This design was run with modified .lib files in place of the original ASAP7 PDK's. Gate delays, capacitances and power were changed (see the excerpt below), so these are not the results of the original ASAP7. The PDK's .lef, .gds and wire RC files are unchanged.

**src/rtl/instr_fetch_if.sv**
```systemverilog
// Fetch-stage bundle: hazard/redirect controls in, instruction memory port,
// and the IF/ID pipeline register handed to decode.
interface instr_fetch_if #(
  parameter int PC_W    = 14,
  parameter int INSTR_W = 32
);
  logic               stall_IF_ID;
  logic               flow_change_ID_EX;
  logic [PC_W-1:0]    dst_ID_EX;
  logic               hlt_ID;
  logic [INSTR_W-1:0] instr;
  logic [PC_W-1:0]    iaddr;
  logic               rd_en;
  logic [INSTR_W-1:0] instr_IF_ID;
  logic [PC_W-1:0]    pc_IF_ID;
  logic               vld_IF_ID;
  logic               halted;

  // Pipeline / memory side that drives the fetch stage.
  modport master (
    output stall_IF_ID, flow_change_ID_EX, dst_ID_EX, hlt_ID, instr,
    input  iaddr, rd_en, instr_IF_ID, pc_IF_ID, vld_IF_ID, halted
  );

  // The fetch stage itself.
  modport slave (
    input  stall_IF_ID, flow_change_ID_EX, dst_ID_EX, hlt_ID, instr,
    output iaddr, rd_en, instr_IF_ID, pc_IF_ID, vld_IF_ID, halted
  );
endinterface

```
**src/rtl/instr_fetch.sv**
```systemverilog
// Instruction fetch stage: owns the PC, drives the falling-edge instruction
// memory and loads the IF/ID register, with redirect > stall > halt priority.
module instr_fetch #(
  parameter int                 PC_W      = 14,
  parameter int                 INSTR_W   = 32,
  parameter logic [PC_W-1:0]    RESET_PC  = '0,
  parameter logic [INSTR_W-1:0] NOP_INSTR = '0
) (
  input  logic        clk,
  input  logic        rst,
  instr_fetch_if.slave bus
);
  typedef enum logic {RUN, HALTED} state_t;

  localparam logic [PC_W-1:0] PC_ONE = {{(PC_W-1){1'b0}}, 1'b1};

  state_t             state;
  logic [PC_W-1:0]    pc;
  logic [INSTR_W-1:0] instr_q;
  logic [PC_W-1:0]    pc_q;
  logic               vld_q;
  logic               halted_q;

  always_ff @(posedge clk) begin
    if (rst) begin
      state    <= RUN;
      pc       <= RESET_PC;
      instr_q  <= NOP_INSTR;
      pc_q     <= '0;
      vld_q    <= 1'b0;
      halted_q <= 1'b0;
    end else begin
      case (state)
        RUN: begin
          // A resolved branch is older than whatever decode holds, so it
          // beats both the stall and a (wrong-path) halt.
          if (bus.flow_change_ID_EX) begin
            pc      <= bus.dst_ID_EX;
            instr_q <= NOP_INSTR;
            pc_q    <= '0;
            vld_q   <= 1'b0;
          end else if (bus.stall_IF_ID) begin
            pc      <= pc;
          end else if (bus.hlt_ID) begin
            state    <= HALTED;
            halted_q <= 1'b1;
            instr_q  <= NOP_INSTR;
            vld_q    <= 1'b0;
          end else begin
            instr_q <= bus.instr;
            pc_q    <= pc + PC_ONE;
            vld_q   <= 1'b1;
            pc      <= pc + PC_ONE;
          end
        end
        HALTED: begin
          halted_q <= 1'b1;
        end
        default: begin
          state <= RUN;
        end
      endcase
    end
  end

  // The memory keeps its last word while rd_en is low, which is what makes
  // a stall replay-free on resume.
  assign bus.rd_en       = ~rst & ~bus.stall_IF_ID & ~halted_q;
  assign bus.iaddr       = pc;
  assign bus.instr_IF_ID = instr_q;
  assign bus.pc_IF_ID    = pc_q;
  assign bus.vld_IF_ID   = vld_q;
  assign bus.halted      = halted_q;
endmodule

```
**src/flat_wrapper.sv**
```systemverilog
// flat-port wrapper written by rule: the top's interface ports become plain ports
module instr_fetch_flat 
#(
  parameter int                 PC_W      = 14,
  parameter int                 INSTR_W   = 32,
  parameter logic [PC_W-1:0]    RESET_PC  = '0,
  parameter logic [INSTR_W-1:0] NOP_INSTR = '0
)
  (clk, rst, bus_stall_IF_ID, bus_flow_change_ID_EX, bus_dst_ID_EX, bus_hlt_ID, bus_instr, bus_iaddr, bus_rd_en, bus_instr_IF_ID, bus_pc_IF_ID, bus_vld_IF_ID, bus_halted);
  instr_fetch_if #(.PC_W(PC_W), .INSTR_W(INSTR_W)) bus_i ();
  input  logic clk;
  input  logic rst;
  input wire logic [$bits(bus_i.stall_IF_ID)-1:0] bus_stall_IF_ID;
  input wire logic [$bits(bus_i.flow_change_ID_EX)-1:0] bus_flow_change_ID_EX;
  input wire logic [$bits(bus_i.dst_ID_EX)-1:0] bus_dst_ID_EX;
  input wire logic [$bits(bus_i.hlt_ID)-1:0] bus_hlt_ID;
  input wire logic [$bits(bus_i.instr)-1:0] bus_instr;
  output wire logic [$bits(bus_i.iaddr)-1:0] bus_iaddr;
  output wire logic [$bits(bus_i.rd_en)-1:0] bus_rd_en;
  output wire logic [$bits(bus_i.instr_IF_ID)-1:0] bus_instr_IF_ID;
  output wire logic [$bits(bus_i.pc_IF_ID)-1:0] bus_pc_IF_ID;
  output wire logic [$bits(bus_i.vld_IF_ID)-1:0] bus_vld_IF_ID;
  output wire logic [$bits(bus_i.halted)-1:0] bus_halted;
  assign bus_i.stall_IF_ID = bus_stall_IF_ID;
  assign bus_i.flow_change_ID_EX = bus_flow_change_ID_EX;
  assign bus_i.dst_ID_EX = bus_dst_ID_EX;
  assign bus_i.hlt_ID = bus_hlt_ID;
  assign bus_i.instr = bus_instr;
  assign bus_iaddr = bus_i.iaddr;
  assign bus_rd_en = bus_i.rd_en;
  assign bus_instr_IF_ID = bus_i.instr_IF_ID;
  assign bus_pc_IF_ID = bus_i.pc_IF_ID;
  assign bus_vld_IF_ID = bus_i.vld_IF_ID;
  assign bus_halted = bus_i.halted;
  instr_fetch #(.PC_W(PC_W), .INSTR_W(INSTR_W), .RESET_PC(RESET_PC), .NOP_INSTR(NOP_INSTR)) u_core (.clk(clk), .rst(rst), .bus(bus_i));
endmodule
```
**config.mk**
```make
export PLATFORM = asap7
export DESIGN_NAME = instr_fetch_flat
export DESIGN_NICKNAME = d
export VERILOG_FILES = /design/src/rtl/instr_fetch_if.sv /design/src/rtl/instr_fetch.sv /design/src/flat_wrapper.sv
export SDC_FILE = /design/constraint.sdc
export NUM_CORES = 1
export LEC_CHECK = 0
export ABC_AREA = 1
export BUFFER_PORTS_ARGS = -buffer_cell BUFx2_ASAP7_75t_R
export CAP_MARGIN = 10
export CORE_MARGIN = 1
export CORE_UTILIZATION = 45
export CORNER = TC
export DETAILED_ROUTE_END_ITERATION = 10
export PLACE_DENSITY = 0.74
export SLEW_MARGIN = 40
export SYNTH_ARGS = -nofsm -noshare
export SYNTH_HDL_FRONTEND = slang
export SYNTH_SLANG_ARGS = --single-unit
export TC_NLDM_LIB_FILES = /design/modified/asap7sc7p5t_AO_RVT_TT_nldm_211120.lib /design/modified/asap7sc7p5t_INVBUF_RVT_TT_nldm_220122.lib /design/modified/asap7sc7p5t_OA_RVT_TT_nldm_211120.lib /design/modified/asap7sc7p5t_SIMPLE_RVT_TT_nldm_211120.lib /design/modified/asap7sc7p5t_SEQ_RVT_TT_nldm_220123.lib
```
**constraint.sdc**
```tcl
# times in ps, capacitances in fF
create_clock -name clk -period 210 [get_ports clk]
set_input_delay 10.5 -clock clk [delete_from_list [all_inputs] [get_ports clk]]
set_output_delay 10.5 -clock clk [all_outputs]
set_load 1 [all_outputs]
```
**asap7_excerpts/config.mk**
```make
# Some lines of asap7/config.mk
# The design's config.mk overrides what is set with ?=.
export DONT_USE_CELLS          = *x1p*_ASAP7* *xp*_ASAP7*
export DONT_USE_CELLS          += SDF* ICG*
export IO_PLACER_H             ?= M4
export IO_PLACER_V             ?= M5
export MIN_ROUTING_LAYER       ?= M2
export MIN_CLK_ROUTING_LAYER   ?= M4
export MAX_ROUTING_LAYER       ?= M7
```
**asap7_excerpts/tech.lef**
```lef
# Some lines of asap7/lef/asap7_tech_1x_201209.lef
LAYER M1
  TYPE ROUTING ;
  DIRECTION VERTICAL ;
  PITCH 0.036 ;
  WIDTH 0.018 ;
END M1
LAYER M2
  TYPE ROUTING ;
  DIRECTION HORIZONTAL ;
  WIDTH 0.018 ;
  PITCH 0.045 0.036 ;
END M2
LAYER M3
  TYPE ROUTING ;
  DIRECTION VERTICAL ;
  PITCH 0.036 ;
  WIDTH 0.018 ;
END M3
LAYER M4
  TYPE ROUTING ;
  DIRECTION HORIZONTAL ;
  PITCH 0.048 ;
  WIDTH 0.024 ;
END M4
LAYER M5
  TYPE ROUTING ;
  DIRECTION VERTICAL ;
  PITCH 0.048 ;
  WIDTH 0.024 ;
END M5
LAYER M6
  TYPE ROUTING ;
  DIRECTION HORIZONTAL ;
  PITCH 0.064 ;
  WIDTH 0.032 ;
END M6
LAYER M7
  TYPE ROUTING ;
  DIRECTION VERTICAL ;
  PITCH 0.064 ;
  WIDTH 0.032 ;
  TYPE ROUTING ;
  DIRECTION VERTICAL ;
END M7
# Some lines of asap7/lef/asap7sc7p5t_28_R_1x_220121a.lef
SITE asap7sc7p5t
  CLASS CORE ;
  SIZE 0.054 BY 0.270 ;
END asap7sc7p5t
```
**asap7_excerpts/setRC.tcl**
```tcl
# Some lines of asap7/setRC.tcl
# kohm/um and fF/um, for estimates until the routed wires are extracted.
set_layer_rc -layer M2 -resistance 4.62311E-02 -capacitance 1.84542E-01
set_layer_rc -layer M3 -resistance 3.63251E-02 -capacitance 1.53955E-01
set_layer_rc -layer M4 -resistance 2.03083E-02 -capacitance 1.89434E-01
set_layer_rc -layer M5 -resistance 1.93005E-02 -capacitance 1.71593E-01
set_layer_rc -layer M6 -resistance 1.18619E-02 -capacitance 1.76146E-01
set_layer_rc -layer M7 -resistance 1.25311E-02 -capacitance 1.47030E-01
set_wire_rc -signal -resistance 3.23151E-02 -capacitance 1.73323E-01
set_wire_rc -clock -resistance 5.13971E-02 -capacitance 1.44549E-01
```
**asap7_excerpts/modified/cells.lib**
```liberty
/* Modified .lib (not the original ASAP7 values) */
/* Excerpt of the modified library that the flow read. It holds, for a selection of cell families,
   the type with the most instances after synthesis of run 1. Some cells of the worst setup path
   after synthesis of run 1 are included. Some of that path's arcs have their delay table, with only
   the index points near the path's slews and loads. Further tables are examples, with their first
   few index points only. All files have the units and conditions of the first. Other cells,
   attributes and tables are omitted. */
/* /design/modified/asap7sc7p5t_AO_RVT_TT_nldm_211120.lib (modified) */
library (asap7sc7p5t_AO_RVT_TT_nldm_211120) {
  delay_model : table_lookup;
  capacitive_load_unit (1,ff);
  leakage_power_unit : "1pW";
  time_unit : "1ps";
  voltage_unit : "1V";
  nom_voltage : 0.7;
  lu_table_template (delay_template_7x7_x1) {
    variable_1 : input_net_transition;
    variable_2 : total_output_net_capacitance;
  }
  cell (AO21x1_ASAP7_75t_R) {
    area : 0.08748;
    leakage_power () {
      value : 99.4931;
    }
    pin (Y) {
      direction : output;
      function : "(A1 * A2) + (B)";
      timing () {
        related_pin : "A1";
        timing_sense : positive_unate;
        timing_type : combinational;
        cell_rise (delay_template_7x7_x1) {
          index_1 ("5, 10");
          index_2 ("0.72, 1.44, 2.88");
          values ( \
            "16.3236, 19.5276, 25.3494", \
            "17.4083, 20.6107, 26.4272" \
          );
        }
      }
    }
    pin (A1) {
      direction : input;
      capacitance : 0.483742;
      rise_capacitance : 0.483742;
      fall_capacitance : 0.476307;
    }
    pin (A2) {
      direction : input;
      capacitance : 0.495917;
      rise_capacitance : 0.495917;
      fall_capacitance : 0.495561;
    }
    pin (B) {
      direction : input;
      capacitance : 0.496541;
      rise_capacitance : 0.491124;
      fall_capacitance : 0.496541;
    }
  }
}
/* /design/modified/asap7sc7p5t_INVBUF_RVT_TT_nldm_220122.lib (modified) */
library (asap7sc7p5t_INVBUF_RVT_TT_nldm_211120) {
  lu_table_template (delay_template_7x7_x1) {
    variable_1 : input_net_transition;
    variable_2 : total_output_net_capacitance;
  }
  power_lut_template (power_template_7x7_x1) {
    variable_1 : input_transition_time;
    variable_2 : total_output_net_capacitance;
  }
  cell (BUFx12f_ASAP7_75t_R) {
    area : 0.26244;
    pin (Y) {
      direction : output;
      function : "A";
      timing () {
        related_pin : "A";
        timing_sense : positive_unate;
        timing_type : combinational;
        cell_rise (delay_template_7x7_x1) {
          index_1 ("5, 10, 20");
          index_2 ("5.76, 11.52, 23.04");
          values ( \
            "17.7679, 20.797, 26.0581", \
            "19.8444, 22.87, 28.1367", \
            "23.627, 26.6381, 31.9086" \
          );
        }
      }
    }
    pin (A) {
      direction : input;
      capacitance : 1.68687;
      rise_capacitance : 1.68687;
      fall_capacitance : 1.68582;
    }
  }
  cell (BUFx2_ASAP7_75t_R) {
    area : 0.0729;
    leakage_power () {
      value : 83.2199;
    }
    pin (Y) {
      direction : output;
      function : "A";
    }
    pin (A) {
      direction : input;
      capacitance : 0.384681;
      rise_capacitance : 0.384681;
      fall_capacitance : 0.384646;
    }
  }
  cell (BUFx3_ASAP7_75t_R) {
    area : 0.08748;
    pin (Y) {
      direction : output;
      function : "A";
      timing () {
        related_pin : "A";
        timing_sense : positive_unate;
        timing_type : combinational;
        cell_rise (delay_template_7x7_x1) {
          index_1 ("5, 10");
          index_2 ("1.44, 2.88");
          values ( \
            "17.943, 20.7593", \
            "20.0164, 22.8186" \
          );
        }
      }
    }
    pin (A) {
      direction : input;
      capacitance : 0.453305;
      rise_capacitance : 0.453305;
      fall_capacitance : 0.453288;
    }
  }
  cell (INVx1_ASAP7_75t_R) {
    area : 0.04374;
    leakage_power () {
      value : 65.4833;
    }
    pin (Y) {
      direction : output;
      function : "!A";
      internal_power () {
        related_pin : "A";
        rise_power (power_template_7x7_x1) {
          index_1 ("5, 10, 20");
          index_2 ("0.72, 1.44");
          values ( \
            "0.110634, 0.113529", \
            "0.105776, 0.108507", \
            "0.104072, 0.105798" \
          );
        }
      }
    }
    pin (A) {
      direction : input;
      capacitance : 0.582732;
      rise_capacitance : 0.582732;
      fall_capacitance : 0.582468;
    }
  }
  cell (INVx2_ASAP7_75t_R) {
    area : 0.05832;
    pin (Y) {
      direction : output;
      function : "!A";
      timing () {
        related_pin : "A";
        timing_sense : negative_unate;
        timing_type : combinational;
        cell_rise (delay_template_7x7_x1) {
          index_1 ("20, 40");
          index_2 ("1.44, 2.88");
          values ( \
            "9.29939, 12.4481", \
            "12.4899, 16.8701" \
          );
        }
      }
    }
    pin (A) {
      direction : input;
      capacitance : 1.12124;
      rise_capacitance : 1.12124;
      fall_capacitance : 1.12011;
    }
  }
}
/* /design/modified/asap7sc7p5t_OA_RVT_TT_nldm_211120.lib (modified) */
library (asap7sc7p5t_OA_RVT_TT_nldm_211120) {
  lu_table_template (delay_template_7x7_x1) {
    variable_1 : input_net_transition;
    variable_2 : total_output_net_capacitance;
  }
  cell (OA21x2_ASAP7_75t_R) {
    area : 0.10206;
    pin (Y) {
      direction : output;
      function : "(A1 * B) + (A2 * B)";
      timing () {
        related_pin : "A2";
        timing_sense : positive_unate;
        timing_type : combinational;
        cell_rise (delay_template_7x7_x1) {
          index_1 ("5, 10, 20");
          index_2 ("1.44, 2.88, 5.76");
          values ( \
            "18.6447, 21.9868, 27.777", \
            "19.9826, 23.3258, 29.1134", \
            "22.8242, 26.1979, 31.9799" \
          );
        }
      }
    }
    pin (A1) {
      direction : input;
      capacitance : 0.366091;
      rise_capacitance : 0.361116;
      fall_capacitance : 0.366091;
    }
    pin (A2) {
      direction : input;
      capacitance : 0.386028;
      rise_capacitance : 0.38539;
      fall_capacitance : 0.386028;
    }
    pin (B) {
      direction : input;
      capacitance : 0.377952;
      rise_capacitance : 0.377952;
      fall_capacitance : 0.372973;
    }
  }
  cell (OAI22x1_ASAP7_75t_R) {
    area : 0.1458;
    leakage_power () {
      value : 225.208;
    }
    pin (Y) {
      direction : output;
      function : "(!A1 * !A2) + (!B1 * !B2)";
    }
    pin (A1) {
      direction : input;
      capacitance : 0.706378;
      rise_capacitance : 0.695785;
      fall_capacitance : 0.706378;
    }
    pin (A2) {
      direction : input;
      capacitance : 0.797412;
      rise_capacitance : 0.797412;
      fall_capacitance : 0.796151;
    }
    pin (B1) {
      direction : input;
      capacitance : 0.645974;
      rise_capacitance : 0.644866;
      fall_capacitance : 0.645974;
    }
    pin (B2) {
      direction : input;
      capacitance : 0.740381;
      rise_capacitance : 0.740381;
      fall_capacitance : 0.730158;
    }
  }
}
/* /design/modified/asap7sc7p5t_SIMPLE_RVT_TT_nldm_211120.lib (modified) */
library (asap7sc7p5t_SIMPLE_RVT_TT_nldm_211120) {
  lu_table_template (delay_template_7x7_x1) {
    variable_1 : input_net_transition;
    variable_2 : total_output_net_capacitance;
  }
  power_lut_template (power_template_7x7_x1) {
    variable_1 : input_transition_time;
    variable_2 : total_output_net_capacitance;
  }
  cell (AND2x4_ASAP7_75t_R) {
    area : 0.1458;
    leakage_power () {
      value : 365.479;
    }
    pin (Y) {
      direction : output;
      function : "(A * B)";
    }
    pin (A) {
      direction : input;
      capacitance : 0.767115;
      rise_capacitance : 0.767115;
      fall_capacitance : 0.750105;
    }
    pin (B) {
      direction : input;
      capacitance : 0.739813;
      rise_capacitance : 0.739088;
      fall_capacitance : 0.739813;
    }
  }
  cell (AND3x1_ASAP7_75t_R) {
    area : 0.08748;
    pin (Y) {
      direction : output;
      function : "(A * B * C)";
      timing () {
        related_pin : "A";
        timing_sense : positive_unate;
        timing_type : combinational;
        cell_rise (delay_template_7x7_x1) {
          index_1 ("10, 20");
          index_2 ("0.72, 1.44");
          values ( \
            "22.271, 25.9476", \
            "25.0225, 28.5933" \
          );
        }
      }
    }
    pin (A) {
      direction : input;
      capacitance : 0.442316;
      rise_capacitance : 0.441827;
      fall_capacitance : 0.442316;
    }
    pin (B) {
      direction : input;
      capacitance : 0.414761;
      rise_capacitance : 0.414761;
      fall_capacitance : 0.405826;
    }
    pin (C) {
      direction : input;
      capacitance : 0.414217;
      rise_capacitance : 0.414217;
      fall_capacitance : 0.404458;
    }
  }
  cell (NAND2x1_ASAP7_75t_R) {
    area : 0.08748;
    leakage_power () {
      value : 54.7413;
    }
    pin (Y) {
      direction : output;
      function : "(!A) + (!B)";
    }
    pin (A) {
      direction : input;
      capacitance : 0.871361;
      rise_capacitance : 0.871361;
      fall_capacitance : 0.839494;
    }
    pin (B) {
      direction : input;
      capacitance : 0.871491;
      rise_capacitance : 0.870182;
      fall_capacitance : 0.871491;
    }
  }
  cell (NAND2x2_ASAP7_75t_R) {
    area : 0.1458;
    pin (Y) {
      direction : output;
      function : "(!A) + (!B)";
      timing () {
        related_pin : "B";
        timing_sense : negative_unate;
        timing_type : combinational;
        cell_fall (delay_template_7x7_x1) {
          index_1 ("5, 10, 20, 40");
          index_2 ("5.76, 11.52");
          values ( \
            "11.9582, 19.5741", \
            "13.5075, 21.1236", \
            "16.4507, 23.9942", \
            "21.471, 30.2935" \
          );
        }
      }
    }
    pin (A) {
      direction : input;
      capacitance : 1.6914;
      rise_capacitance : 1.6914;
      fall_capacitance : 1.62584;
    }
    pin (B) {
      direction : input;
      capacitance : 1.79478;
      rise_capacitance : 1.79356;
      fall_capacitance : 1.79478;
    }
  }
  cell (NOR2x1_ASAP7_75t_R) {
    area : 0.08748;
    leakage_power () {
      value : 54.1614;
    }
    pin (Y) {
      direction : output;
      function : "(!A * !B)";
      timing () {
        related_pin : "A";
        timing_sense : negative_unate;
        timing_type : combinational;
        cell_rise (delay_template_7x7_x1) {
          index_1 ("5, 10, 20");
          index_2 ("0.72, 1.44, 2.88");
          values ( \
            "9.68598, 12.614, 18.3823", \
            "11.2552, 14.2064, 20.0046", \
            "13.7466, 17.0305, 22.8599" \
          );
        }
      }
      internal_power () {
        related_pin : "B";
        rise_power (power_template_7x7_x1) {
          index_1 ("5, 10");
          index_2 ("0.72, 1.44");
          values ( \
            "0.244047, 0.24883", \
            "0.23631, 0.243669" \
          );
        }
      }
    }
    pin (A) {
      direction : input;
      capacitance : 0.971319;
      rise_capacitance : 0.934831;
      fall_capacitance : 0.971319;
    }
    pin (B) {
      direction : input;
      capacitance : 0.986665;
      rise_capacitance : 0.986665;
      fall_capacitance : 0.984269;
    }
  }
  cell (OR3x1_ASAP7_75t_R) {
    area : 0.08748;
    leakage_power () {
      value : 65.1991;
    }
    pin (Y) {
      direction : output;
      function : "(A) + (B) + (C)";
      timing () {
        related_pin : "A";
        timing_sense : positive_unate;
        timing_type : combinational;
        cell_rise (delay_template_7x7_x1) {
          index_1 ("5, 10");
          index_2 ("0.72, 1.44, 2.88");
          values ( \
            "14.5021, 17.8378, 24.177", \
            "16.3286, 19.658, 26.0072" \
          );
        }
      }
    }
    pin (A) {
      direction : input;
      capacitance : 0.467292;
      rise_capacitance : 0.467292;
      fall_capacitance : 0.465635;
    }
    pin (B) {
      direction : input;
      capacitance : 0.436919;
      rise_capacitance : 0.427977;
      fall_capacitance : 0.436919;
    }
    pin (C) {
      direction : input;
      capacitance : 0.437145;
      rise_capacitance : 0.427369;
      fall_capacitance : 0.437145;
    }
  }
  cell (XOR2x2_ASAP7_75t_R) {
    area : 0.16038;
    leakage_power () {
      value : 162.721;
    }
    pin (Y) {
      direction : output;
      function : "(A * !B) + (!A * B)";
      timing () {
        related_pin : "A";
        timing_sense : positive_unate;
        timing_type : combinational;
        when : "!B";
        cell_rise (delay_template_7x7_x1) {
          index_1 ("5, 10, 20");
          index_2 ("1.44, 2.88, 5.76");
          values ( \
            "19.2618, 22.5285, 28.1271", \
            "20.2705, 23.5349, 29.1334", \
            "22.1408, 25.39, 30.969" \
          );
        }
      }
    }
    pin (A) {
      direction : input;
      capacitance : 0.837962;
      rise_capacitance : 0.763624;
      fall_capacitance : 0.837962;
    }
    pin (B) {
      direction : input;
      capacitance : 0.884548;
      rise_capacitance : 0.884548;
      fall_capacitance : 0.877547;
    }
  }
}
/* /design/modified/asap7sc7p5t_SEQ_RVT_TT_nldm_220123.lib (modified) */
library (asap7sc7p5t_SEQ_RVT_TT_nldm_220123) {
  lu_table_template (delay_template_7x7) {
    variable_1 : input_net_transition;
    variable_2 : total_output_net_capacitance;
  }
  power_lut_template (passive_power_template_7x1) {
    variable_1 : input_transition_time;
  }
  cell (DFFHQNx1_ASAP7_75t_R) {
    area : 0.2916;
    leakage_power () {
      value : 149.329;
    }
    pin (QN) {
      direction : output;
      function : "IQN";
      timing () {
        related_pin : "CLK";
        timing_sense : non_unate;
        timing_type : rising_edge;
        cell_rise (delay_template_7x7) {
          index_1 ("5, 10");
          index_2 ("0.72, 1.44, 2.88");
          values ( \
            "57.6693, 63.663, 73.4247", \
            "59.7919, 65.7923, 75.5562" \
          );
        }
      }
    }
    pin (CLK) {
      direction : input;
      capacitance : 0.441504;
      rise_capacitance : 0.441254;
      fall_capacitance : 0.441504;
      internal_power () {
        when : "(!D * !QN)";
        fall_power (passive_power_template_7x1) {
          index_1 ("5, 10, 20");
          values ( \
            "0.568099, 0.564701, 0.558861" \
          );
        }
      }
    }
    pin (D) {
      direction : input;
      capacitance : 0.519704;
      rise_capacitance : 0.519704;
      fall_capacitance : 0.516807;
    }
    ff (IQN,IQNN) {
      clocked_on : "CLK";
      next_state : "!D";
    }
  }
}
```
Results with the modified .lib:
The excerpt's cells in the synthesized netlist of run 1
instances and area
  cell type        count  area (um^2)
  INVx1            101    4.418
  DFFHQNx1         63     18.371
  NOR2x1           49     4.287
  AO21x1           43     3.762
  NAND2x1          30     2.624
  AND2x4           20     2.916
  BUFx2            19     1.385
  OAI22x1          11     1.604
  OA21x2           6      0.612
  AND3x1           5      0.437
  BUFx12f          3      0.787
  BUFx3            3      0.262
  XOR2x2           2      0.321
  OR3x1            2      0.175
  INVx2            2      0.117
  NAND2x2          1      0.146
  other types (5)  57     6.357
  total            417    48.581

Slew, load and delay along the worst setup path after synthesis of run 1
OpenSTA, ideal clock, no wires.

launch
  kind = reg-to-reg
  clock arrival at the launching flip-flop = 0.0 ps

arcs
  cell type  pins       edge in and out  slew at the input (ps)  output load (fF)  arc delay (ps)  output arrival (ps)
  DFFHQNx1   CLK to QN  rise to rise     0.0                     1.83              64.2            64.2
  OA21x2     B to Y     rise to rise     34.6                    0.87              24.3            88.5
  BUFx6f     A to Y     rise to rise     9.3                     6.35              22.3            110.8
  NAND2x2    B to Y     rise to fall     15.9                    6.91              16.8            127.6
  INVx2      A to Y     fall to rise     24.0                    2.07              11.4            139.0
  BUFx12f    A to Y     rise to rise     12.8                    8.00              22.1            161.1
  AND3x1     A to Y     rise to rise     13.1                    0.77              23.4            184.4
  OA21x2     A2 to Y    rise to rise     12.7                    0.45              18.5            202.9
  BUFx3      A to Y     rise to rise     7.8                     0.52              17.3            220.2

at the end point
  arrival time = 220.2 ps
  data required time = 191.1 ps
  setup slack = -29.1 ps

Results with the modified .lib:
==> results of run 1 <==
[worst paths after layout]
kind                           start                       to  slack (ps)  depth (start not counted)
min                bus_dst_ID_EX[10]     u_core.bus.iaddr[10]           3                          7
max              u_core.bus.iaddr[3]   u_core.bus.pc_IF_ID[6]         -29                          8
max reg2reg      u_core.bus.iaddr[3]   u_core.bus.pc_IF_ID[6]         -29                          8
min reg2reg  u_core.bus.pc_IF_ID[12]  u_core.bus.pc_IF_ID[12]          71                          3
[state kept, by name, summed over array words and instances (netlist names)]
register	flops
u_core.bus.iaddr	14
u_core.bus.vld_IF_ID	1
u_core.state	1
u_core.bus.instr_IF_ID	32
u_core.bus.pc_IF_ID	14
u_core.bus.halted	1
[routing by layer]
| metal | vias up | GRT usage |
|---|---|---|
| M3 | 245 | 0.2126 |
| M4 | 64 | 0.03053 |
| M2 | 2184 | 0.2003 |
| M5 | 0 | 0.03402 |
| M1 | 1756 | - |
| M7 | - | 0 |
| M6 | 0 | 0 |
[cell type report]
cell class                      count  area (um2)  area share
Tap cell                           76       2.216     0.02922
Timing Repair inverter              1     0.05832   0.0007689
Timing Repair Buffer              274       24.99      0.3295
Clock inverter                      4      0.3208    0.004229
Multi-Input combinational cell    224       23.66      0.3120
Sequential cell                    63       18.37      0.2422
Clock buffer                       12       1.385     0.01826
Inverter                          103       4.841     0.06382
[synth_stat cells]
cell type    n  area (um2)
INVx1      101       4.418
DFFHQNx1    63       18.37
NOR2x1      49       4.287
AO21x1      43       3.762
NAND2x1     30       2.624
AOI21x1     22       2.566
AND2x4      20       2.916
BUFx2       19       1.385
AND2x2      18       1.575
OAI21x1     11       1.283
OAI22x1     11       1.604
OA21x2       6      0.6124
AND3x1       5      0.4374
NAND3x1      4      0.6415
BUFx12f      3      0.7873
BUFx3        3      0.2624
BUFx6f       2      0.2916
INVx2        2      0.1166
OR3x1        2      0.1750
XOR2x2       2      0.3208
NAND2x2      1      0.1458
[worst max-delay path, cell delays in order, from the launching register on]
cell and delay, ps:
DFFHQNx1 83, NOR2x1 29, BUFx6f 28, NAND3x2 9, BUFx6f 21, OAI21x1 9
AND3x1 27, OAI21x1 10, INVx1 8
[power by group]
| group | switching [uW] | internal [uW] | total (uW) |
|---|---|---|---|
| clock network | 129 | 107 | 236 |
| logic | 90.6 | 132 | 222 |
| registers | 10.5 | 367 | 378 |
| total | 230 | 606 | 836 |
[kinds of logic after synthesis]
group,count (synthesis),share of synthesized area
buf+inv,130,0.1495
xor+xnor,2,0.006603
flops,63,0.3782
compound gates,93,0.2023
simple gates,129,0.2635
[timing repair]
item | 4_1_cts | 5_1_grt
endpoints found under the setup margin | 69 | 74
gates resized for setup | 62 | 7
hold buffers | 103 | 12
gates cloned | 7 | 0
endpoints found under the hold margin | 63 | 12
pin swaps | 14 | 7
setup buffers | 12 | 3
[metrics by stage]
| stage | instance area [um2] | std cells | TNS [ps] | hold slack, ps | util |
|---|---|---|---|---|---|
| 5_1_grt | 75.85 | 757 | -1456 | -0.5123 | 0.7167 |
| 4_1_cts | 74.29 | 742 | -752.7 | 0.2058 | 0.7020 |
| 6_report | 75.85 | 757 | -956.0 | 2.753 | 0.7167 |
| 3_3_place_gp | 60.24 | 605 | -371.0 | 38.51 | 0.5693 |
| 3_5_place_dp | 60.24 | 605 | -409.7 | 38.36 | 0.5693 |
| 2_1_floorplan | 49.00 | 417 | -1002 | 15.82 | - |
==> reports/qor.yml, run 1 <==
status:
  status: "complete, but fails checks"
  violations: "setup timing"
timing:
  min_period_ps: 238.6
  setup_slack_ps: -28.60
  max_clock_freq_mhz: 4191
  fin_crit_sh: 1.136
  tightest_slew_ps: 53.34
  rsz0062_at_grt: "yes"
  final-hold-violation-count: 0
  finalMaxSlewViolations: 0
  max_slew_margin: 0.8333
  setup_viol: 69
  skew_ps: 6.865
floorplanning:
  start_util: 0.4591
  fp.dieH_um: 12.39
  dieArea_um2: 153.5
  rows: 38
  ios: 114
  fp.dieW_um: 12.39
  core_area_um2: 105.8
grt:
  grt_pass1_vias: 4293
  gr-usage-all-layers: 0.09824
  grt_pass1_wl_um: 1940
  grt_start_max_net_pins: 20
  grt-ovfl-total: 0
critical_path:
  critPathLaunchType: "register"
  critical_path_required_ps: 265
  cp.arrival_ps: 294
  cp_max_fo: 3
  endpoint_kind: "register"
  worstSetupPathType: "register to register"
cells_and_area:
  fin_nets: 727
  drive_gt1_frac: 0.5257
  final_cell_mix: "223 x BUFx2, 93 x INVx1, 63 x DFFHQNx1, 45 x NOR2x1, 44 x BUFx6f"
  diodes: 0
  final_common_cell: "BUFx2"
  fillers: 470
  area_growth_syn_to_layout_pct: 56.12
cts:
  cts_max_path_buffers: 2
  cts_max_level: 3
  cts_sinks: 63
  cts_buffers: 9
  insertion_delay_ps: 70
  cts_tree: "built"
  cts-root-buf: "BUFx2"
  cts.clk_slew.worst_paths_ps: 38
detailed_routing:
  drcViolationCount: 0
  routedWlPerCell_um: 1.612
  ant_nets: 0
  topRoutingLayerUsed: "M5"
  dr_wl_m4_um: 108
  drt_iter0_markers: 24
  vias: 4249
  dr_wl_m3_um: 616
  drt-total-wl_um: 1220
  drt_pass1_iterations: 4
  wl_m2_um: 442
  viasPerCell: 5.613
placed_design:
  pre_cts_ws_ps: -32.92
  io_buffers: 113
  place.gp.congestion: 0.5592
  dp_hpwl_um: 774.9
synth:
  syn_nets: 468
  ys_warn_count: 1
  syn_avg_cell_area_um2: 0.1165
  ys_types: 21
  netlist_area_um2: 48.58
  synth_seq_area_share: 0.3782
  ys_seq_elements: 63
  netlist_instances: 417
hold_path:
  hp-class: "primary input to register"
power:
  p_leak_uw: 0.06119
  power.total_uw: 836.2
  ir_drop_mv: 7.020
  power.density_nw_per_um2: 11030
run:
  maxCapViolations: 0
(Power assumes the default switching activity.)
==> run 2, diff against run 1 <==
Settings changed: CORE_ASPECT_RATIO from default to 1.1, SKIP_LAST_GASP from default to 1.
Results with the modified .lib:
==> reports/qor.yml, run 2 (synthesized netlist as in run 1, its figures left out) <==
status:
  status: "complete, but fails checks"  # unchanged
  violations: "setup timing"  # unchanged
detailed_routing:
  drt_pass1_iterations: 4  # unchanged
  ant_nets: 0  # unchanged
  drcViolationCount: 0  # unchanged
  viasPerCell: 5.597  # was 5.613
  drt_iter0_markers: 59  # was 24
  routedWlPerCell_um: 1.611  # was 1.612 um
  drt-total-wl_um: 1202  # was 1220 um
  vias: 4175  # was 4249
cts:
  cts_tree: "built"  # unchanged
  cts_sinks: 63  # unchanged
  cts.clk_slew.worst_paths_ps: 25  # was 38 ps
  cts_buffers: 9  # unchanged
  cts_max_level: 3  # unchanged
  cts_max_path_buffers: 2  # unchanged
  insertion_delay_ps: 70  # about the same
  cts-root-buf: "BUFx4"  # was BUFx2
cells_and_area:
  seq_area_um2: 18.39  # was 18.37 um2
  diodes: 0  # unchanged
  fin_util: 0.7085  # was 0.7167
  multiInputGateArea_um2: 23.55  # was 23.66 um2
  final_common_cell: "BUFx2"  # unchanged
  fin_cells: 746  # was 757
  area_growth_syn_to_layout_pct: 54.80  # was 56.12%
  fin_nets: 712  # was 727
  fillers: 503  # was 470
  drive_gt1_frac: 0.5195  # was 0.5257
  largest_reg_flops: 32  # unchanged
  final_cell_mix: "199 x BUFx2, 90 x INVx1, 62 x DFFHQNx1, 49 x BUFx6f, 45 x NOR2x1"  # was 223 x BUFx2, 93 x INVx1, 63 x DFFHQNx1, 45 x NOR2x1, 44 x BUFx6f
critical_path:
  cp.arrival_ps: 288  # was 294 ps
  worst-path-buf-inv: 3  # unchanged
  cp_max_fo: 2  # was 3
  cp_slowest_cell: "DFFHQNx1"  # unchanged
  critical_path_required_ps: 267  # was 265 ps
  r2r_setup_slack_ps: -21  # was -29 ps
  r2r_start: "u_core.bus.iaddr[3]"  # unchanged
  slowest_delay_ps: 75  # was 83 ps
  critical_path.cell_chain: "NOR2x1 -> BUFx6f -> NAND3x2 -> BUFx6f -> OAI21x1 -> AND3x1 -> OAI21x1 -> INVx1"  # unchanged
  r2r-end: "u_core.bus.iaddr[6]"  # was u_core.bus.pc_IF_ID[6]
  reg2reg_depth: 8  # unchanged
  critPathLaunchType: "register"  # unchanged
  endpoint_kind: "register"  # unchanged
  worstSetupPathType: "register to register"  # unchanged
  crit_family: "flip-flops"  # unchanged
grt:
  grt_start_max_net_pins: 21  # was 20
  grt_pass1_vias: 4227  # was 4293
  grt_pass1_wl_um: 1906  # was 1940 um
  busiest_layer: "M3"  # unchanged
  m3_usage: 0.2092  # was 0.2126
  gr-usage-all-layers: 0.09726  # was 0.09824
  grt-ovfl-total: 0  # unchanged
  grtUsagem4: 0.03807  # was 0.03053
  use_m2: 0.1911  # was 0.2003
timing:
  rsz0062_at_grt: "yes"  # unchanged
  max_clock_freq_mhz: 4326  # was 4191 MHz
  setup_slack_ps: -21.17  # was -28.60 ps
  max_slew_margin: 0.8135  # was 0.8333
  fin_hold_ws_ps: 2.579  # was 2.753 ps
  min_period_ps: 231.2  # was 238.6 ps
  finalMaxSlewViolations: 0  # unchanged
  tightest_slew_ps: 59.68  # was 53.34 ps
  final-hold-violation-count: 0  # unchanged
  setup_viol: 62  # was 69
  skew_ps: 3.746  # was 6.865 ps
  fin_crit_sh: 1.101  # was 1.136
hold_path:
  min_to: "u_core.bus.iaddr[8]"  # was u_core.bus.iaddr[10]
  hp-class: "primary input to register"  # unchanged
  whs_path_depth: 7  # unchanged
  hold_start: "bus_dst_ID_EX[8]"  # was bus_dst_ID_EX[10]
power:
  ir_drop_mv: 5.664  # was 7.020 mV
  power.density_nw_per_um2: 11930  # was 11030 nW/um2
  p_leak_uw: 0.06088  # was 0.06119 uW
  power.total_uw: 897.0  # was 836.2 uW
placed_design:
  place_inst: 609  # was 605
  place.gp.congestion: 0.5277  # was 0.5592
  dp_hpwl_um: 784.5  # was 774.9 um
  io_buffers: 113  # unchanged
  pre_cts_ws_ps: -28.01  # was -32.92 ps
floorplanning:
  rows: 40  # was 38
  fp.dieW_um: 11.91  # was 12.39 um
  core_area_um2: 106.1  # was 105.8 um2
  dieArea_um2: 153.6  # was 153.5 um2
  start_util: 0.4577  # was 0.4591
  ios: 114  # unchanged
  fp.dieH_um: 12.90  # was 12.39 um
run:
  maxCapViolations: 0  # unchanged
## run 2: cell count changes in the layout (fill, tap and decap cells not counted), sizes merged
cell,change
BUF,-14
INV,-1
## run 2: final cells by class
type                            instances  area share
Timing Repair inverter                  1   0.0007755
Timing Repair Buffer                  259      0.3147
Clock inverter                          3    0.003296
Sequential cell                        63      0.2445
Inverter                              103     0.06495
Multi-Input combinational cell        224      0.3131
Tap cell                               80     0.03102
Clock buffer                           13     0.02772
## run 2: stage by stage
stage | cell area [um2] | TNS [ps]
4_1_cts | 73.64 | -334.2
3_5_place_dp | 60.36 | -404.2
3_3_place_gp | 60.36 | -357.2
2_1_floorplan | 49.00 | -1002
6_report | 75.20 | -438.0
5_1_grt | 75.20 | -965.5
## run 2: routing by layer
metal / wire length (um) / up-vias
M1: - / 1726
M2: 419 / 2175
M3: 609 / 215
M4: 121 / 59
M5: 51 / 0
M6: 0 / 0
M7: 0 / -
## run 2: worst register-to-register path, stage by stage (launching register included)
cell	delay (ps)
DFFHQNx1	75
NOR2x1	28
BUFx6f	27
NAND3x2	10
BUFx6f	21
OAI21x1	10
AND3x1	28
OAI21x1	10
INVx1	8
## run 2: timing repair
item,in CTS,in global routing
hold buffers,99,0
setup buffers,13,4
gates cloned,3,3
resized for setup,43,24
pin swaps,22,12
endpoints found under the setup margin,66,74
hold endpoints to repair,59,0
## run 2: worst max path at each step
stage	startpoint	slack, ps	cells past startpoint	end
floorplan	u_core.state	-29	8	u_core.bus.iaddr[2]
detailed placement	u_core.bus.iaddr[0]	-28	7	u_core.bus.iaddr[8]
global placement	u_core.bus.iaddr[0]	-24	7	u_core.bus.pc_IF_ID[8]
CTS	u_core.bus.iaddr[3]	-19	8	u_core.bus.pc_IF_ID[6]
finish	u_core.bus.iaddr[3]	-21	8	u_core.bus.iaddr[6]
global route	u_core.bus.iaddr[4]	-26	7	u_core.bus.pc_IF_ID[8]
## run 2: where the power goes
part           switching [uW]  total [uW]  internal, uW
logic                    89.6         217           127
registers                10.4         379           369
clock network             126         301           176
==> run 3, diff against run 2 <==
Settings changed: CTS_BUF_LIST from default to BUFx4_ASAP7_75t_R BUFx8_ASAP7_75t_R.
Results with the modified .lib:
==> reports/qor.yml, run 3 (synthesized netlist as in run 1, its figures left out) <==
cells_and_area:
  area_growth_syn_to_layout_pct: 52.70  # was 54.80%
  final_design_area_no_fill_um2: 74.18  # was 75.20 um2
  drive_gt1_frac: 0.5196  # was 0.5195
  fin_cells: 744  # was 746
  diodes: 0  # unchanged
  fin_nets: 710  # was 712
  seq_area_um2: 18.39  # unchanged
  fillers: 523  # was 503
  largest_reg_flops: 32  # unchanged
  final_common_cell: "BUFx2"  # unchanged
  multiInputGateArea_um2: 23.66  # was 23.55 um2
  final_cell_mix: "198 x BUFx2, 90 x INVx1, 62 x DFFHQNx1, 47 x BUFx6f, 45 x NOR2x1"  # was 199 x BUFx2, 90 x INVx1, 62 x DFFHQNx1, 49 x BUFx6f, 45 x NOR2x1
detailed_routing:
  wl_m2_um: 412  # was 419 um
  viasPerCell: 5.612  # was 5.597
  drt_iter0_markers: 71  # was 59
  routedWlPerCell_um: 1.616  # was 1.611 um
  dr_wl_m3_um: 607  # was 609 um
  drt_pass1_iterations: 2  # was 4
  ant_nets: 0  # unchanged
  drcViolationCount: 0  # unchanged
  dr_wl_m4_um: 128  # was 121 um
  topRoutingLayerUsed: "M5"  # unchanged
  vias: 4175  # unchanged
  drt-total-wl_um: 1202  # unchanged
timing:
  finalMaxSlewViolations: 0  # unchanged
  skew_ps: 3.630  # was 3.746 ps
  max_slew_margin: 0.8122  # was 0.8135
  final-hold-violation-count: 0  # unchanged
  rsz0062_at_grt: "yes"  # unchanged
  fin_hold_ws_ps: 2.802  # was 2.579 ps
  setup_viol: 59  # was 62
  fin_crit_sh: 1.097  # was 1.101
  min_period_ps: 230.5  # was 231.2 ps
  setup_slack_ps: -20.46  # was -21.17 ps
  tightest_slew_ps: 60.10  # was 59.68 ps
  max_clock_freq_mhz: 4339  # was 4326 MHz
floorplanning:
  ios: 114  # unchanged
  rows: 40  # unchanged
  dieArea_um2: 153.6  # unchanged
  fp.dieH_um: 12.90  # unchanged
  start_util: 0.4577  # unchanged
  fp.dieW_um: 11.91  # unchanged
  core_area_um2: 106.1  # unchanged
hold_path:
  hp-class: "primary input to register"  # unchanged
  whs_path_depth: 7  # unchanged
power:
  p_leak_uw: 0.05995  # was 0.06088 uW
  power.density_nw_per_um2: 10830  # was 11930 nW/um2
  ir_drop_mv: 4.502  # was 5.664 mV
run:
  maxCapViolations: 0  # unchanged
critical_path:
  endpoint_kind: "register"  # unchanged
  worstSetupPathType: "register to register"  # unchanged
  critical_path_required_ps: 267  # about the same
  cp_max_fo: 2  # unchanged
  r2r_setup_slack_ps: -20  # was -21 ps
  critPathLaunchType: "register"  # unchanged
  reg2reg_depth: 8  # unchanged
  cp.arrival_ps: 287  # was 288 ps
status:
  violations: "setup timing"  # unchanged
  status: "complete, but fails checks"  # unchanged
cts:
  cts.clk_slew.worst_paths_ps: 25  # about the same
  cts_max_path_buffers: 2  # unchanged
  cts_tree: "built"  # unchanged
  cts_buffers: 9  # unchanged
  insertion_delay_ps: 70  # about the same
  cts_sinks: 63  # unchanged
  cts-root-buf: "BUFx4"  # unchanged
  cts_max_level: 3  # unchanged
grt:
  grt-ovfl-total: 0  # unchanged
  grt_pass1_wl_um: 1910  # was 1906 um
  gr-usage-all-layers: 0.09758  # was 0.09726
  grt_start_max_net_pins: 21  # unchanged
  grt_pass1_vias: 4253  # was 4227
placed_design:
  postPlaceCellArea_um2: 60.36  # unchanged
  place.gp.congestion: 0.5277  # unchanged
  place_inst: 609  # unchanged
  io_buffers: 113  # unchanged
  dp_hpwl_um: 784.5  # unchanged
[run 3: metal layers]
metal / GRT usage / up-vias
M2: 0.1918 / 2153
M6: 0 / 0
M3: 0.2100 / 236
M5: 0.03578 / 0
M1: - / 1722
M7: 0 / -
M4: 0.03727 / 64
[run 3: layout make-up]
| cell class | count | area share |
|---|---|---|
| multi-input combinational | 224 | 0.3190 |
| timing repair buffer | 257 | 0.3153 |
| sequential | 63 | 0.2478 |
| inverter | 103 | 0.06584 |
| tap | 80 | 0.03145 |
| clock buffer | 10 | 0.01376 |
| clock inverter | 6 | 0.006093 |
| timing repair inverter | 1 | 0.0007862 |
[run 3: power by group]
group / switching (uW) / total [uW] / internal [uW]
Clock: 125 / 209 / 83.4
Sequential: 10.4 / 379 / 369
Combinational: 89.5 / 216 / 126
Total: 225 / 804 / 578
[run 3: path summary, 6_finish.rpt]
kind / from / end
min reg2reg: u_core.bus.pc_IF_ID[10] / u_core.bus.pc_IF_ID[10]
max reg2reg: u_core.bus.iaddr[3] / u_core.bus.pc_IF_ID[6]
max: u_core.bus.iaddr[3] / u_core.bus.pc_IF_ID[6]
min: bus_dst_ID_EX[8] / u_core.bus.iaddr[8]
[run 3: through the flow]
stage	TNS [ps]	power [uW]	util	setup WS, ps
floorplan	-1002	503.2	-	-29.09
global placement	-357.2	546.0	0.5687	-23.91
detailed placement	-404.2	547.4	0.5687	-28.01
CTS	-345.4	795.4	0.6838	-18.62
global route	-990.8	830.4	0.6989	-26.70
finish	-454.7	803.8	0.6989	-20.46
[run 3: critical path, stage by stage (launching register included)]
cell and delay, ps:
DFFHQNx1 75, NOR2x1 28, BUFx6f 27, NAND3x2 10
BUFx6f 21, OAI21x1 10, AND3x1 27, OAI21x1 10
INVx1 8
[run 3: what timing repair did]
item / in CTS / in global routing
resized for setup: 44 / 23
pin swaps: 23 / 9
endpoints found under the hold margin: 59 / 0
setup buffers: 12 / 4
endpoints found under the setup margin: 66 / 74
hold buffers: 98 / 0
gates cloned: 3 / 3
